$ cat src/rtl/rv_pkg.sv
// Shared RV32I definitions for the fetch stage and control unit.
// The ILLEGAL_OPCODE_CHECK_EN macro adds an illegal flag to each fetch entry.
package rv_pkg;

    localparam int unsigned XLEN = 32;

    localparam logic [6:0] OP_R      = 7'b0110011;
    localparam logic [6:0] OP_LOAD   = 7'b0000011;
    localparam logic [6:0] OP_STORE  = 7'b0100011;
    localparam logic [6:0] OP_BRANCH = 7'b1100011;
    localparam logic [6:0] OP_IMM    = 7'b0010011;
    localparam logic [6:0] OP_JALR   = 7'b1100111;
    localparam logic [6:0] OP_JAL    = 7'b1101111;

    typedef enum logic [1:0] {
        IDLE = 2'd0,
        WAIT = 2'd1,
        DROP = 2'd2
    } fetch_state_t;

    typedef struct packed {
        logic [XLEN-1:0] pc;
        logic [XLEN-1:0] instr;
`ifdef ILLEGAL_OPCODE_CHECK_EN
        logic            illegal;
`endif
    } fetch_entry_t;

    // Low two opcode bits must be 2'b11 (32-bit encoding) and the major opcode supported.
    function automatic logic opcode_illegal(input logic [6:0] op);
        return (op[1:0] != 2'b11) ||
               !(op inside {OP_R, OP_LOAD, OP_STORE, OP_BRANCH, OP_IMM, OP_JALR, OP_JAL});
    endfunction

endpackage

$ cat src/rtl/fetch_fifo.sv
// Small synchronous FIFO of fetch entries with a flush that overrides push and pop.
// Entry layout depends on ILLEGAL_OPCODE_CHECK_EN through fetch_entry_t.
module fetch_fifo
    import rv_pkg::*;
#(
    parameter int unsigned DEPTH = 2
) (
    input  logic                     clk,
    input  logic                     reset,
    input  logic                     push,
    input  logic                     pop,
    input  logic                     flush,
    input  fetch_entry_t             wdata,
    output fetch_entry_t             rdata,
    output logic                     empty,
    output logic [$clog2(DEPTH):0]   count_next_c
);

    localparam int unsigned AW = $clog2(DEPTH);
    localparam int unsigned CW = AW + 1;

    fetch_entry_t    mem [DEPTH];
    logic [AW-1:0]   rd_ptr;
    logic [AW-1:0]   wr_ptr;
    logic [CW-1:0]   count;
    logic            full;
    logic            do_push;
    logic            do_pop;

    assign empty   = (count == '0);
    assign full    = (count == CW'(DEPTH));
    assign do_pop  = pop && !flush && !empty;
    // A pop frees the slot in the same cycle, so a full FIFO can still accept.
    assign do_push = push && !flush && (!full || do_pop);
    assign rdata   = mem[rd_ptr];

    always_comb begin
        count_next_c = count;
        if (flush) begin
            count_next_c = '0;
        end else begin
            count_next_c = count + CW'(do_push) - CW'(do_pop);
        end
    end

    always_ff @(posedge clk or posedge reset) begin
        if (reset) begin
            rd_ptr <= '0;
            wr_ptr <= '0;
            count  <= '0;
            for (int i = 0; i < int'(DEPTH); i++) begin
                mem[i] <= '0;
            end
        end else begin
            count <= count_next_c;
            if (flush) begin
                rd_ptr <= '0;
                wr_ptr <= '0;
            end else begin
                if (do_push) begin
                    mem[wr_ptr] <= wdata;
                    wr_ptr      <= AW'(wr_ptr + 1'b1);
                end
                if (do_pop) begin
                    rd_ptr <= AW'(rd_ptr + 1'b1);
                end
            end
        end
    end

endmodule

$ cat src/rtl/instr_fetch.sv
// RV32I instruction fetch: owns the PC, one outstanding imem request, buffered hand-off to decode.
// Define ILLEGAL_OPCODE_CHECK_EN to add the if_illegal output.
module instr_fetch #(
    parameter int unsigned         XLEN       = 32,
    parameter logic [XLEN-1:0]     RESET_PC   = '0,
    parameter int unsigned         FIFO_DEPTH = 2
) (
    input  logic                clk,
    input  logic                reset,
    output logic                imem_req_valid,
    input  logic                imem_req_ready,
    output logic [XLEN-1:0]     imem_req_addr,
    input  logic                imem_rsp_valid,
    input  logic [XLEN-1:0]     imem_rsp_data,
    input  logic                redirect_valid,
    input  logic [XLEN-1:0]     redirect_pc,
    output logic                if_valid,
    input  logic                if_ready,
    output logic [XLEN-1:0]     if_pc,
    output logic [XLEN-1:0]     if_instr,
`ifdef ILLEGAL_OPCODE_CHECK_EN
    output logic                if_illegal,
`endif
    output logic [6:0]          if_opcode
);

    import rv_pkg::*;

    localparam int unsigned CW = $clog2(FIFO_DEPTH) + 1;

    fetch_state_t       state;
    logic [XLEN-1:0]    pc;
    logic [XLEN-1:0]    pc_inc;
    logic [XLEN-1:0]    redir_target;
    logic               fire;
    logic               push;
    logic               pop;
    logic               fifo_empty;
    logic               slot_free_next;
    logic [CW-1:0]      count_next;
    fetch_entry_t       wr_entry;
    fetch_entry_t       head;

    assign pc_inc         = pc + XLEN'(4);
    // Low address bits of the target are forced to zero.
    assign redir_target   = {redirect_pc[XLEN-1:2], redirect_pc[1:0] & 2'b00};
    assign fire           = imem_req_valid && imem_req_ready;
    assign push           = (state == WAIT) && imem_rsp_valid && !redirect_valid;
    assign pop            = if_valid && if_ready;
    assign slot_free_next = (count_next < CW'(FIFO_DEPTH));

    always_comb begin
        wr_entry       = '0;
        wr_entry.pc    = pc;
        wr_entry.instr = imem_rsp_data;
`ifdef ILLEGAL_OPCODE_CHECK_EN
        wr_entry.illegal = opcode_illegal(imem_rsp_data[6:0]);
`endif
    end

    fetch_fifo #(
        .DEPTH        (FIFO_DEPTH)
    ) u_fifo (
        .clk          (clk),
        .reset        (reset),
        .push         (push),
        .pop          (pop),
        .flush        (redirect_valid),
        .wdata        (wr_entry),
        .rdata        (head),
        .empty        (fifo_empty),
        .count_next_c (count_next)
    );

    assign if_valid  = !fifo_empty;
    assign if_pc     = head.pc;
    assign if_instr  = head.instr;
    assign if_opcode = head.instr[6:0];
`ifdef ILLEGAL_OPCODE_CHECK_EN
    assign if_illegal = head.illegal;
`endif

    // Fetch FSM; request valid/address are registered from the next-cycle state and FIFO occupancy.
    always_ff @(posedge clk or posedge reset) begin
        if (reset) begin
            state          <= IDLE;
            pc             <= RESET_PC;
            imem_req_valid <= 1'b0;
            imem_req_addr  <= RESET_PC;
        end else if (redirect_valid) begin
            pc            <= redir_target;
            imem_req_addr <= redir_target;
            case (state)
                IDLE: begin
                    // A request accepted this cycle still owes a response, which must be dropped.
                    state          <= fire ? DROP : IDLE;
                    imem_req_valid <= !fire;
                end
                default: begin
                    state          <= imem_rsp_valid ? IDLE : DROP;
                    imem_req_valid <= imem_rsp_valid;
                end
            endcase
        end else begin
            case (state)
                IDLE: begin
                    if (fire) begin
                        state          <= WAIT;
                        imem_req_valid <= 1'b0;
                    end else begin
                        imem_req_valid <= slot_free_next;
                    end
                end
                WAIT: begin
                    if (imem_rsp_valid) begin
                        state          <= IDLE;
                        pc             <= pc_inc;
                        imem_req_addr  <= pc_inc;
                        imem_req_valid <= slot_free_next;
                    end
                end
                DROP: begin
                    if (imem_rsp_valid) begin
                        state          <= IDLE;
                        imem_req_valid <= slot_free_next;
                    end
                end
                default: begin
                    state          <= IDLE;
                    imem_req_valid <= 1'b0;
                end
            endcase
        end
    end

endmodule

$ cat config.mk
export PLATFORM = asap7
export DESIGN_NAME = instr_fetch
export DESIGN_NICKNAME = d
export VERILOG_FILES = /design/src/rtl/rv_pkg.sv /design/src/rtl/fetch_fifo.sv /design/src/rtl/instr_fetch.sv
export SDC_FILE = /design/constraint.sdc
export NUM_CORES = 1
export LEC_CHECK = 0
export BUFFER_PORTS_ARGS = -buffer_cell BUFx2_ASAP7_75t_R
export CAP_MARGIN = 15
export CORE_UTILIZATION = 61
export CORNER = TC
export CTS_CLUSTER_DIAMETER = 40
export DETAILED_ROUTE_END_ITERATION = 12
export PLACE_DENSITY_LB_ADDON = 0.2
export SLEW_MARGIN = 20
export SYNTH_ARGS = -nofsm -noshare
export SYNTH_HDL_FRONTEND = slang
export SYNTH_SLANG_ARGS = --single-unit
$ cat constraint.sdc
# times in ps, capacitances in fF
create_clock -name clk -period 860 [get_ports clk]
set_clock_uncertainty 5 [all_clocks]
set_input_delay 86 -clock clk [delete_from_list [all_inputs] [get_ports clk]]
set_output_delay 86 -clock clk [all_outputs]
set_load 2 [all_outputs]
Word-level counts from Yosys, hierarchy flattened
Cells that the tools add are included.
{"block": "word_totals", "word_cells": 77, "reg_bits": 167, "out_inout_bits": 105}
{"block": "op_classes", "reduce_logical": 24, "n_eq_ne": 5, "bitwise_logic": 3, "order_cmp": 4, "mux": 26, "addsub": 5}
{"operator": "$mux 64", "n": 4}
{"operator": "$bwmux 128", "n": 1}
{"operator": "$mux 32", "n": 3}
{"operator": "$demux 64 s1", "n": 1}
{"operator": "$add 32x3->32 const B", "n": 1}
{"operator": "$mux 2", "n": 7}
{"operator": "$logic_and 1x1->1", "n": 9}
{"operator": "$mux 1", "n": 8}
{"operator": "$reduce_bool 2->1", "n": 4}
{"operator": "$reduce_and 2->1", "n": 3}
{"operator": "$eq 2x2->1 const B", "n": 2}
{"operator": "$ge 2x2->1 const B", "n": 2}
{"operator": "$logic_not 1->1", "n": 4}
{"operator": "$logic_not 2->1", "n": 2}
{"operator": "$not 1->2", "n": 2}
{"operator": "$pmux 2 s2", "n": 1}
{"operator": "$ne 3x1->1 const B", "n": 1}
{"operator": "$ne 3x3->1 const B", "n": 1}
{"operator": "$add 1x1->1 const B", "n": 2}
{"operator": "$add 2x1->2", "n": 1}
{"operator": "$eq 2x1->1 const B", "n": 1}
{"operator": "$lt 2x1->1 const B", "n": 1}
{"operator": "$lt 2x2->1 const B", "n": 1}
{"operator": "$pmux 1 s2", "n": 1}
{"operator": "other kinds (4)", "n": 4}

Depth between registers and ports, before layout
Gate-level depths: netlist (run 1).
{"block": "logic_depth", "depth_word": 14, "ltp_mapped": 8, "mapped_depth_nobuf": 5}

Modules after synthesis
A second synthesis (run 1) with hierarchy kept.
{"block": "hier_totals", "hier_cells": 980, "hier_area_um2": 134.136}
{"mod": "fetch_fifo", "area_per_inst_um2": 101.943, "n_inst": 1, "cells_per_inst": 734}
{"mod": "instr_fetch", "area_per_inst_um2": 32.193, "n_inst": 1, "cells_per_inst": 246}

Worst setup path after synthesis (run 1)
OpenSTA, ideal clock, no wires.
{"block": "synth_timing", "path_kind": "input -> register", "from": "input port imem_rsp_valid", "to": "register pc[3]", "required_ps": 828.3, "arrival_time_ps": 269.8, "path_stages": 7, "path_slack_ps": 558.6, "cell_sequence": "INVx1 -> OR3x1 -> BUFx3 -> BUFx2 -> OA21x2 -> OR3x1 -> OAI21x1"}
{"block": "synth_between", "elab_chain_len": 2}
{"item": "from (decl)", "line_no": "instr_fetch.sv:13", "rtl": "input logic imem_rsp_valid,"}
{"item": "$reduce_bool 2->1 (no line)"}
{"item": "$reduce_and 2->1 (no line)"}
{"item": "to (signal assigned)", "line_no": "instr_fetch.sv:91", "rtl": "pc <= redir_target;"}
{"item": "to (signal assigned)", "line_no": "instr_fetch.sv:117", "rtl": "pc <= pc_inc;"}
{"item": "to (decl)", "line_no": "instr_fetch.sv:32", "rtl": "logic [XLEN-1:0] pc;"}
Every way passes these cells.
A chain may end at the register's enable or synchronous reset.

Worst setup path after layout (run 1)
{"block": "layout_timing", "from": "register u_fifo.rd_ptr", "to": "output port if_opcode[0]"}
{"block": "layout_between", "elab_chain_len": 4}
{"item": "from (decl)", "line_no": "fetch_fifo.sv:23", "rtl": "logic [AW-1:0] rd_ptr;"}
{"item": "from (signal assigned)", "line_no": "fetch_fifo.sv:65", "rtl": "rd_ptr <= AW'(rd_ptr + 1'b1);"}
{"item": "$not 1->2 (implied by the code)", "line_no": "fetch_fifo.sv:35", "rtl": "assign rdata = mem[rd_ptr];"}
{"item": "$mux 64 (implied by the code) (3 in a row)", "line_no": "fetch_fifo.sv:35"}
{"item": "to (decl)", "line_no": "instr_fetch.sv:24", "rtl": "output logic [6:0] if_opcode"}
Every way passes these cells. The select of a mux whose other input is x is not followed.

==> impl_metrics.tcl, run 1 <==
set metrics [dict create \
    core_region_area_um2 200.2 \
    drive_gt1_share_pct 38.73 \
    multiInputGateArea_um2 53.49 \
    p_per_area_nw_per_um2 5896 \
    p_switching_uw 281.7 \
    totalPowerFinal_uw 877.5 \
    cts.sinks 161 \
    via_per_inst 6.446 \
    clkPwrFrac_pct 21.3 \
    r2r_start "state[1]" \
    hold_viol_final 0 \
    seq_power_share_pct 40.4 \
    h-tree-depth 4 \
    ys.flop_type "DFFASRHQNx1" \
    synth_area_leader_cell "DFFASRHQNx1" \
    share_comb_of_total_power_pct 38.3 \
    pin_count 175 \
    syn-mean-instance-area_um2 0.1429 \
    yosys.cell_count.top_type "OA21x2" \
    die_h_um 16.30 \
    ant_nets 0 \
    numCtsBuffers 17 \
    cp_data_arrival_time_ps 390 \
    wl_m2_um 767 \
    peakVddDrop_uv 1944 \
    crit_chain "BUFx6f, BUFx24, NAND2x1, OA21x2, BUFx2" \
    swShare_pct 32.10 \
    slew_viol_final 0 \
    p_int_uw 595.7 \
    routed_wl_um 2156 \
    final_cell_area_um2 148.8 \
    grt_pass1_wl_um 3539 \
    fin_crit_ps 480.5 \
    dp_cells 1247 \
    synth_area_leaders "DFFASRHQNx1 49%, OA21x2 16%, NAND2x1 13%, INVx1 3.5%, AO21x1 2.3%" \
    hp-class "primary input to register" \
    crit_path_top_delay_cell "DFFASRHQNx1" \
    ys_seq_area_share_pct 48.92 \
    cp-start-kind "register" \
    hpwl_um 1467 \
    place.port_buffers 168 \
    synthesis.instances 873 \
    fp.dieW_um 16.30 \
    slew-limit-headroom_pct 13.37 \
    crit_type "register to primary output" \
    cpPeakStageDelay_ps 89 \
    stdcell_count 1284 \
    synth_seq_cells 161 \
    drv_cap 0 \
    fin_setup_tns_ps 0 \
    dr_total_vias 8277 \
    gp_congestion 0.5364 \
    postCtsSetupBuffers 0 \
    yosys_warnings 1 \
    p_leak_nw 107.1 \
    crit_path_max_fanout 62 \
    reg2reg_slack_ps 416 \
    hold-path-endpoint "pc[3]" \
    whs_path_depth 3 \
    setup_viol 0 \
    dr.pass1.iters 4 \
    nFillCells 1105 \
    grt_max_degree 125 \
    reg2reg_to "u_fifo.mem[89]" \
    async_flop_share_pct 100.0 \
    nets 1237 \
    hold_ws_ps 15.25 \
    grt_usage_pct 10.05 \
    ff_latch_area_um2 61.03 \
    ctsResizeCount 0 \
    rsz0062_at_grt "no" \
    reg2reg_depth 7 \
    wire_per_inst_um 1.679 \
    netlist_top_cells_count "192 x OA21x2, 188 x NAND2x1, 161 x DFFASRHQNx1" \
    cts_tree "built" \
    critPathCaptureType "primary output" \
    placed_area_um2 142.3 \
    yosys.area.top_type_share_pct 48.92 \
    max_freq_mhz 2081 \
    initial_core_util_pct 62.33 \
    syn-cell-area_um2 124.7 \
    num_rows 52 \
    clockRootBuffer "BUFx4" \
    cts.clk_slew.worst_paths_ps 17 \
    dieArea_um2 265.7 \
    cts_hold_buffers 0 \
    area_growth_pct 19.31 \
    worstMarginPinSlew_ps 277.2 \
    drc 0 \
    period_share_pct 55.88 \
    drt_iter0_markers 207 \
    critPathRequiredTime_ps 769 \
    worstSkewPairLatency_ps 85 \
    holdCritStartpoint "redirect_pc[3]" \
    overflow 0 \
    status "finished clean" \
    synthDistinctLibCells 32 \
    dr_wl_m4_um 269 \
    cts_buffer_depth 2 \
    wl_m3_um 1026 \
    grt_pass1_vias 7496 \
    n_antenna_cell 0 \
]
-- flip-flops by register name, summed over array words and instances (netlist names) --
| register | count |
|---|---|
| u_fifo.mem | 124 |
| pc | 30 |
| state | 2 |
| u_fifo.count | 2 |
| imem_req_valid | 1 |
| u_fifo.rd_ptr | 1 |
| u_fifo.wr_ptr | 1 |
-- final cells by class --
type                            count  area share, %
Sequential cell                   161          41.01
Multi-Input combinational cell    541          35.94
Timing Repair Buffer              178          9.757
Tie cell                          165          4.849
Inverter                          103          3.076
Clock buffer                       21          2.684
Tap cell                          104          2.038
Clock inverter                     11         0.6466
-- power by group through the flow --
stage	sequential [mW]	clock (mW)	combinational [mW]
global placement	0.357	0	0.334
floorplan	0.355	0	0.265
finish	0.354	0.187	0.336
CTS	0.354	0.189	0.337
global route	0.358	0.196	0.353
detailed placement	0.359	0	0.336
-- per-layer routing --
metal / share of wire [%] / up-vias / GRT usage, %
M1: - / 3198 / -
M4: 12 / 106 / 3.616
M3: 48 / 502 / 18.89
M2: 36 / 4471 / 24.46
M5: 4.3 / 0 / 2.969
M7: 0 / - / 0
M6: 0 / 0 / 0
-- worst max path at each step --
stage	start	endpoint	slack, ps	depth (start not counted)
floorplan	reset	imem_req_valid	331	1
global placement	imem_rsp_valid	u_fifo.mem[66]	421	8
detailed placement	imem_rsp_valid	u_fifo.mem[77]	424	8
CTS	u_fifo.rd_ptr	if_instr[2]	401	4
global route	u_fifo.rd_ptr	if_opcode[5]	364	5
finish	u_fifo.rd_ptr	if_opcode[0]	379	5
-- critical path, delay by kind of cell, from the launching register on --
family	cells	cell delay (ps)
AO/OA/AOI/OAI	1	26
buffers and inverters	3	131
flip-flops	1	89
AND/OR/NAND/NOR	1	26
-- cell families (layout without fill, tap and decap cells) --
logic type      after synthesis  in the layout  synth area share (%)
xor+xnor                     25             25                 3.366
simple gates                278            278                 20.07
buf+inv                     169            313                 8.123
other cells                   2            165               0.07013
compound gates              238            238                 19.45
flops                       161            161                 48.92
-- per-stage QoR --
step,setup WS [ps],utilization [%]
floorplan,331.2,-
global placement,421.3,71.08
detailed placement,423.7,71.08
CTS,400.9,73.56
global route,363.9,74.36
finish,379.5,74.36
-- cells in the final DEF, fill, tap and decap left out, drive strengths merged --
cell	count
BUF	199
OA21	192
NAND2	188
DFFASRHQN	161
TIEHI	161
INV	114
AO21	35
AND2	28
XNOR2	25
OR4	18
OR3	16
OR5	9
AND3	8
OAI21	6
NOR2	4
TIELO	4
OR2	3
AND4	2
AO31	2
AOI21	1
NAND3	1
AND5	1
AOI211	1
OA211	1
(Power assumes the default switching activity.)
==> inputs of run 2 (changes only) <==
- CORE_UTILIZATION: 61 -> 57
- clock period: 860 -> 493 ps (I/O delays scaled with it)
==> impl_metrics.tcl, run 2 (same netlist as run 1, synthesis figures left out) <==
set metrics [dict create \
    status "finished with violations" \
    violations "negative hold slack" \
    fp.dieW_um 16.79 \
    via_per_inst 6.284 \
    wire_per_inst_um 1.673 \
    mostFrequentLayoutCell "BUFx2" \
    critPathBufInv 2 \
    drc 0 \
    hp-class "primary input to async pin" \
    dr.pass1.iters 2 \
    dr_total_vias 8754 \
    crit_type "register to primary output" \
    cts.sinks 161 \
    num_rows 54 \
    grt_usage_pct 10.11 \
    period_share_pct 79.87 \
    layout_common_cells "274 x BUFx2, 192 x OA21x2, 188 x NAND2x1, 161 x DFFASRHQNx1, 161 x TIEHIx1" \
    clockRootBuffer "BUFx4" \
    overflow 0 \
    ant_nets 0 \
    path_delay_family "flip-flops" \
    hold_viol_final 1 \
    crit_chain "BUFx6f, NAND2x1, OA21x2, BUFx2" \
    p_per_area_nw_per_um2 9936 \
    routed_wl_um 2331 \
    die_h_um 16.79 \
    setup_viol 0 \
    final_cell_area_um2 155.4 \
    cts_buffer_depth 2 \
    placed_area_um2 142.8 \
    area_growth_pct 24.60 \
    dp_cells 1256 \
    drv_cap 0 \
    critPathRequiredTime_ps 439 \
    slew_viol_final 0 \
    wl_m3_um 1105 \
    worstMarginPinSlew_ps 214.1 \
    p_leak_nw 110.3 \
    fin_crit_ps 393.8 \
    cp-start-kind "register" \
    postCtsSetupBuffers 0 \
    totalPowerFinal_mw 1.544 \
    numCtsBuffers 17 \
    dieArea_um2 282.0 \
    h-tree-depth 4 \
    slew-limit-headroom_pct 33.08 \
    cp_data_arrival_time_ps 339 \
    largest_register_ffs 124 \
    reg.largest.list "u_fifo.mem: 124 flops, pc: 30 flops" \
    gp_congestion 0.5413 \
    ctsResizeCount 0 \
    fin_setup_tns_ps 0 \
    initial_core_util_pct 58.04 \
    crit_path_max_fanout 80 \
    cpPeakStageDelay_ps 64 \
    drt_iter0_markers 207 \
    r2r_start "state[1]" \
    max_freq_mhz 2540 \
    grt_pass1_vias 8115 \
    dr_wl_m4_um 263 \
    wl_m2_um 875 \
    largest_register "u_fifo.mem" \
    rsz0062_at_grt "no" \
    drive_gt1_share_pct 43.74 \
    hpwl_um 1535 \
    nets 1342 \
    crit_path_top_delay_cell "DFFASRHQNx1" \
    cts.clk_slew.worst_paths_ps 17 \
    grt_max_degree 81 \
    grt_pass1_wl_um 3789 \
    peakVddDrop_uv 3600 \
    place.port_buffers 168 \
    cts_tree "built" \
    pin_count 175 \
    worstSkewPairLatency_ps 85 \
    n_antenna_cell 0 \
    stdcell_count 1393 \
    critPathCaptureType "primary output" \
    crit_path_start "u_fifo.rd_ptr" \
    hold_ws_ps -1.908 \
    core_region_area_um2 214.9 \
]
-- run 2: cell types whose count changed in the layout (fill, tap and decap cells not counted), sizes merged --
cell / change
BUF: +105
-- run 2: layout make-up --
class,instances,area [um2]
clock buffer,21,3.995
clock inverter,11,0.9623
fill,1189,59.50
inverter,103,4.578
multi-input combinational,541,53.49
sequential,161,61.03
tap,108,3.149
tie,165,7.217
timing repair buffer,283,21.01
-- run 2: timing repair --
item                                    CTS  global route
endpoints found under the hold margin   156            18
endpoints found under the setup margin    0             0
hold buffers                             94            11
-- run 2: report_power, final --
group / switching, mW / total, mW / internal [mW]
logic: 0.251 / 0.600 / 0.348
registers: 0.0951 / 0.618 / 0.523
clock network: 0.151 / 0.327 / 0.176
total: 0.497 / 1.54 / 1.05
-- run 2: metal layers --
metal / up-vias / part of all wire, % / track usage, %
M7: - / 0 / 0
M6: 0 / 0 / 0
M5: 0 / 3.7 / 2.737
M4: 98 / 11 / 3.379
M3: 549 / 47 / 19.74
M2: 4698 / 38 / 24.06
M1: 3409 / - / -
-- run 2: worst paths after layout --
kind,end,slack (ps),cells past startpoint
worst max-delay path,if_instr[12],99,4
worst min-delay path,u_fifo.mem[68],-2,3
worst max register to register,u_fifo.mem[64],107,6
worst min register to register,imem_req_valid,63,2
max in group asynchronous,pc[10],335,4
min in group clk,u_fifo.mem[15],6,3
-- run 2: tightest hold or removal path, delay by kind of cell --
family / cells / cell delay [ps]
buffers and inverters: 3 / 75
-- run 2: through the flow --
step	setup WS [ps]	util (%)
3_3_place_gp	131.5	66.45
6_report	99.24	72.32
3_5_place_dp	127.9	66.45
2_1_floorplan	0.8861	-
4_1_cts	122.0	71.94
5_1_grt	99.24	72.32
==> inputs of run 3 (changes only) <==
- ABC_AREA: unset -> 1
- CORE_UTILIZATION: 57 -> 52
- clock period: 493 -> 320 ps (I/O delays scaled with it)
==> impl_metrics.tcl, run 3 <==
set metrics [dict create \
    place.port_buffers 168 \
    cp_data_arrival_time_ps 282 \
    netlist_top_cells_count "179 x NOR2x1, 161 x DFFASRHQNx1, 145 x AO21x1" \
    numCtsBuffers 17 \
    ys_seq_area_share_pct 47.41 \
    clockRootBuffer "BUFx4" \
    h-tree-depth 4 \
    p_per_area_nw_per_um2 17750 \
    stdcell_count 1549 \
    initial_core_util_pct 53.41 \
    n_antenna_cell 0 \
    synth_xor_area_share_pct 0.8721 \
    grt_usage_pct 11.21 \
    ys.flop_type "DFFASRHQNx1" \
    fin_crit_ps 318.6 \
    reg.largest.list "u_fifo.mem: 124 flops, pc: 30 flops" \
    routed_wl_um 2916 \
    synth_compound_area_share_pct 22.94 \
    worstSkewPairLatency_ps 87 \
    synthAdderAreaFrac_pct 0 \
    dr_total_vias 9936 \
    core_region_area_um2 241.0 \
    overflow 0 \
    grt_max_degree 86 \
    fp.dieW_um 17.73 \
    cp-start-kind "register" \
    crit_type "register to primary output" \
    yosys.cell_count.top_type "NOR2x1" \
    largest_register_ffs 124 \
    hpwl_um 1906 \
    wl_m2_um 1030 \
    grt_pass1_vias 9394 \
    synth_seq_cells 161 \
    crit_path_top_delay_cell "DFFASRHQNx1" \
    drt_iter0_markers 190 \
    final_util_pct 71.52 \
    area_growth_pct 33.90 \
    layout_common_cells "347 x BUFx2, 178 x NOR2x1, 161 x DFFASRHQNx1, 161 x TIEHIx1, 145 x AO21x1" \
    wire_per_inst_um 1.883 \
    highest_layer "M5" \
    drv_cap 0 \
    cts_tree "built" \
    dieArea_um2 314.5 \
    die_h_um 17.73 \
    yosys_warnings 1 \
    hold_viol_final 0 \
    totalPowerFinal_mw 3.060 \
    cts_buffer_depth 2 \
    dr_wl_m4_um 325 \
    critPathRequiredTime_ps 283 \
    synth_area_leader_cell "DFFASRHQNx1" \
    status "finished clean" \
    wl_m3_um 1476 \
    cts.sinks 161 \
    mostFrequentLayoutCell "BUFx2" \
    num_rows 57 \
    slew_viol_final 0 \
    worstMarginPinSlew_ps 128.0 \
    period_share_pct 99.57 \
    cpPeakStageDelay_ps 67 \
    synth_area_leaders "DFFASRHQNx1 47%, NOR2x1 12%, AO21x1 9.9%, AOI21x1 6.8%, AND2x2 4.8%" \
    crit_chain "BUFx10, BUFx12f, AND2x2, AOI21x1, BUFx3" \
    gp_congestion 0.5280 \
    synthesis.instances 892 \
    async_flop_share_pct 100.0 \
    synth_comb_area_leader "compound AO/OA/AOI/OAI gates" \
    grt_pass1_wl_um 4635 \
    largest_register "u_fifo.mem" \
    syn-cell-area_um2 128.7 \
    ant_nets 0 \
    peakVddDrop_uv 8258 \
    setup_viol 0 \
    nets 1492 \
    drc 0 \
    drive_gt1_share_pct 38.33 \
    syn-mean-instance-area_um2 0.1443 \
    via_per_inst 6.414 \
    hp-class "primary input to register" \
    max_freq_mhz 3139 \
    dr.pass1.iters 4 \
    rsz0062_at_grt "yes" \
    path_delay_family "buffers and inverters" \
    critPathBufInv 3 \
    p_leak_nw 122.3 \
    crit_path_max_fanout 21 \
    pin_count 175 \
    cts.clk_slew.worst_paths_ps 17 \
    critPathCaptureType "primary output" \
    synthDistinctLibCells 35 \
    synthSimpleGateAreaFrac_pct 22.61 \
    yosys.area.top_type_share_pct 47.41 \
    dp_cells 1300 \
    slew-limit-headroom_pct 60.00 \
]
-- run 3: logic make-up (layout without fill, tap and decap cells) --
kind of cell    after synthesis  in the layout
compound gates              285            285
xor+xnor                      7              7
buf+inv                     115            495
flops                       161            161
other cells                   2            165
simple gates                322            322
-- run 3: routing by layer --
layer	up-vias	GRT usage (%)
M7	-	0
M2	5353	26.40
M4	101	2.547
M1	3795	-
M5	0	2.823
M6	0	0
M3	687	23.10
-- run 3: cell type report --
class	count	area, um2
tie	165	7.217
inverter	56	2.683
clock buffer	20	3.922
fill	1294	68.64
timing repair buffer	407	32.85
tap	114	3.324
clock inverter	12	1.414
sequential	161	61.03
multi-input combinational	614	59.92
-- run 3: path summary, 6_finish.rpt --
path                                         from              to  slack (ps)  depth (start not counted)
worst max-delay path                u_fifo.rd_ptr    if_opcode[3]           1                          5
worst min-delay path            imem_rsp_data[14]  u_fifo.mem[78]           4                          4
worst max register to register           state[0]  u_fifo.mem[82]           8                          7
worst min register to register     u_fifo.mem[66]  u_fifo.mem[66]          70                          2
max in group asynchronous                   reset  u_fifo.mem[24]         203                          6
min in group asynchronous                   reset  u_fifo.mem[62]          10                          5
-- run 3: tightest hold or removal path: cells and delay by family --
family | cells | cell delay, ps
buffers and inverters | 3 | 52
AO/OA/AOI/OAI | 1 | 24
-- run 3: repair_timing --
action | CTS | global route
hold endpoints to repair | 145 | 1
resized for setup | 9 | 43
gates cloned | 1 | 3
endpoints found under the setup margin | 69 | 128
hold buffers | 206 | 1
pin swaps | 0 | 9
setup buffers | 3 | 3
-- run 3: stage by stage --
step | worst slack (ps) | hold WS, ps | TNS (ps) | cell area [um2]
CTS | 2.064 | 0.8496 | 0 | 170.4
global route | -7.789 | 0.2241 | -74.80 | 172.4
global placement | 20.74 | 50.46 | 0 | 149.2
finish | 1.383 | 3.557 | 0 | 172.4
detailed placement | 16.60 | 51.24 | 0 | 149.2
floorplan | 40.03 | 31.97 | 0 | 135.9
-- run 3: where the power goes --
group,switching [mW],internal [mW],leakage [nW]
clock network,0.249,0.274,7.31
logic,0.606,0.739,85.7
registers,0.224,0.968,29.3
total,1.08,1.98,122
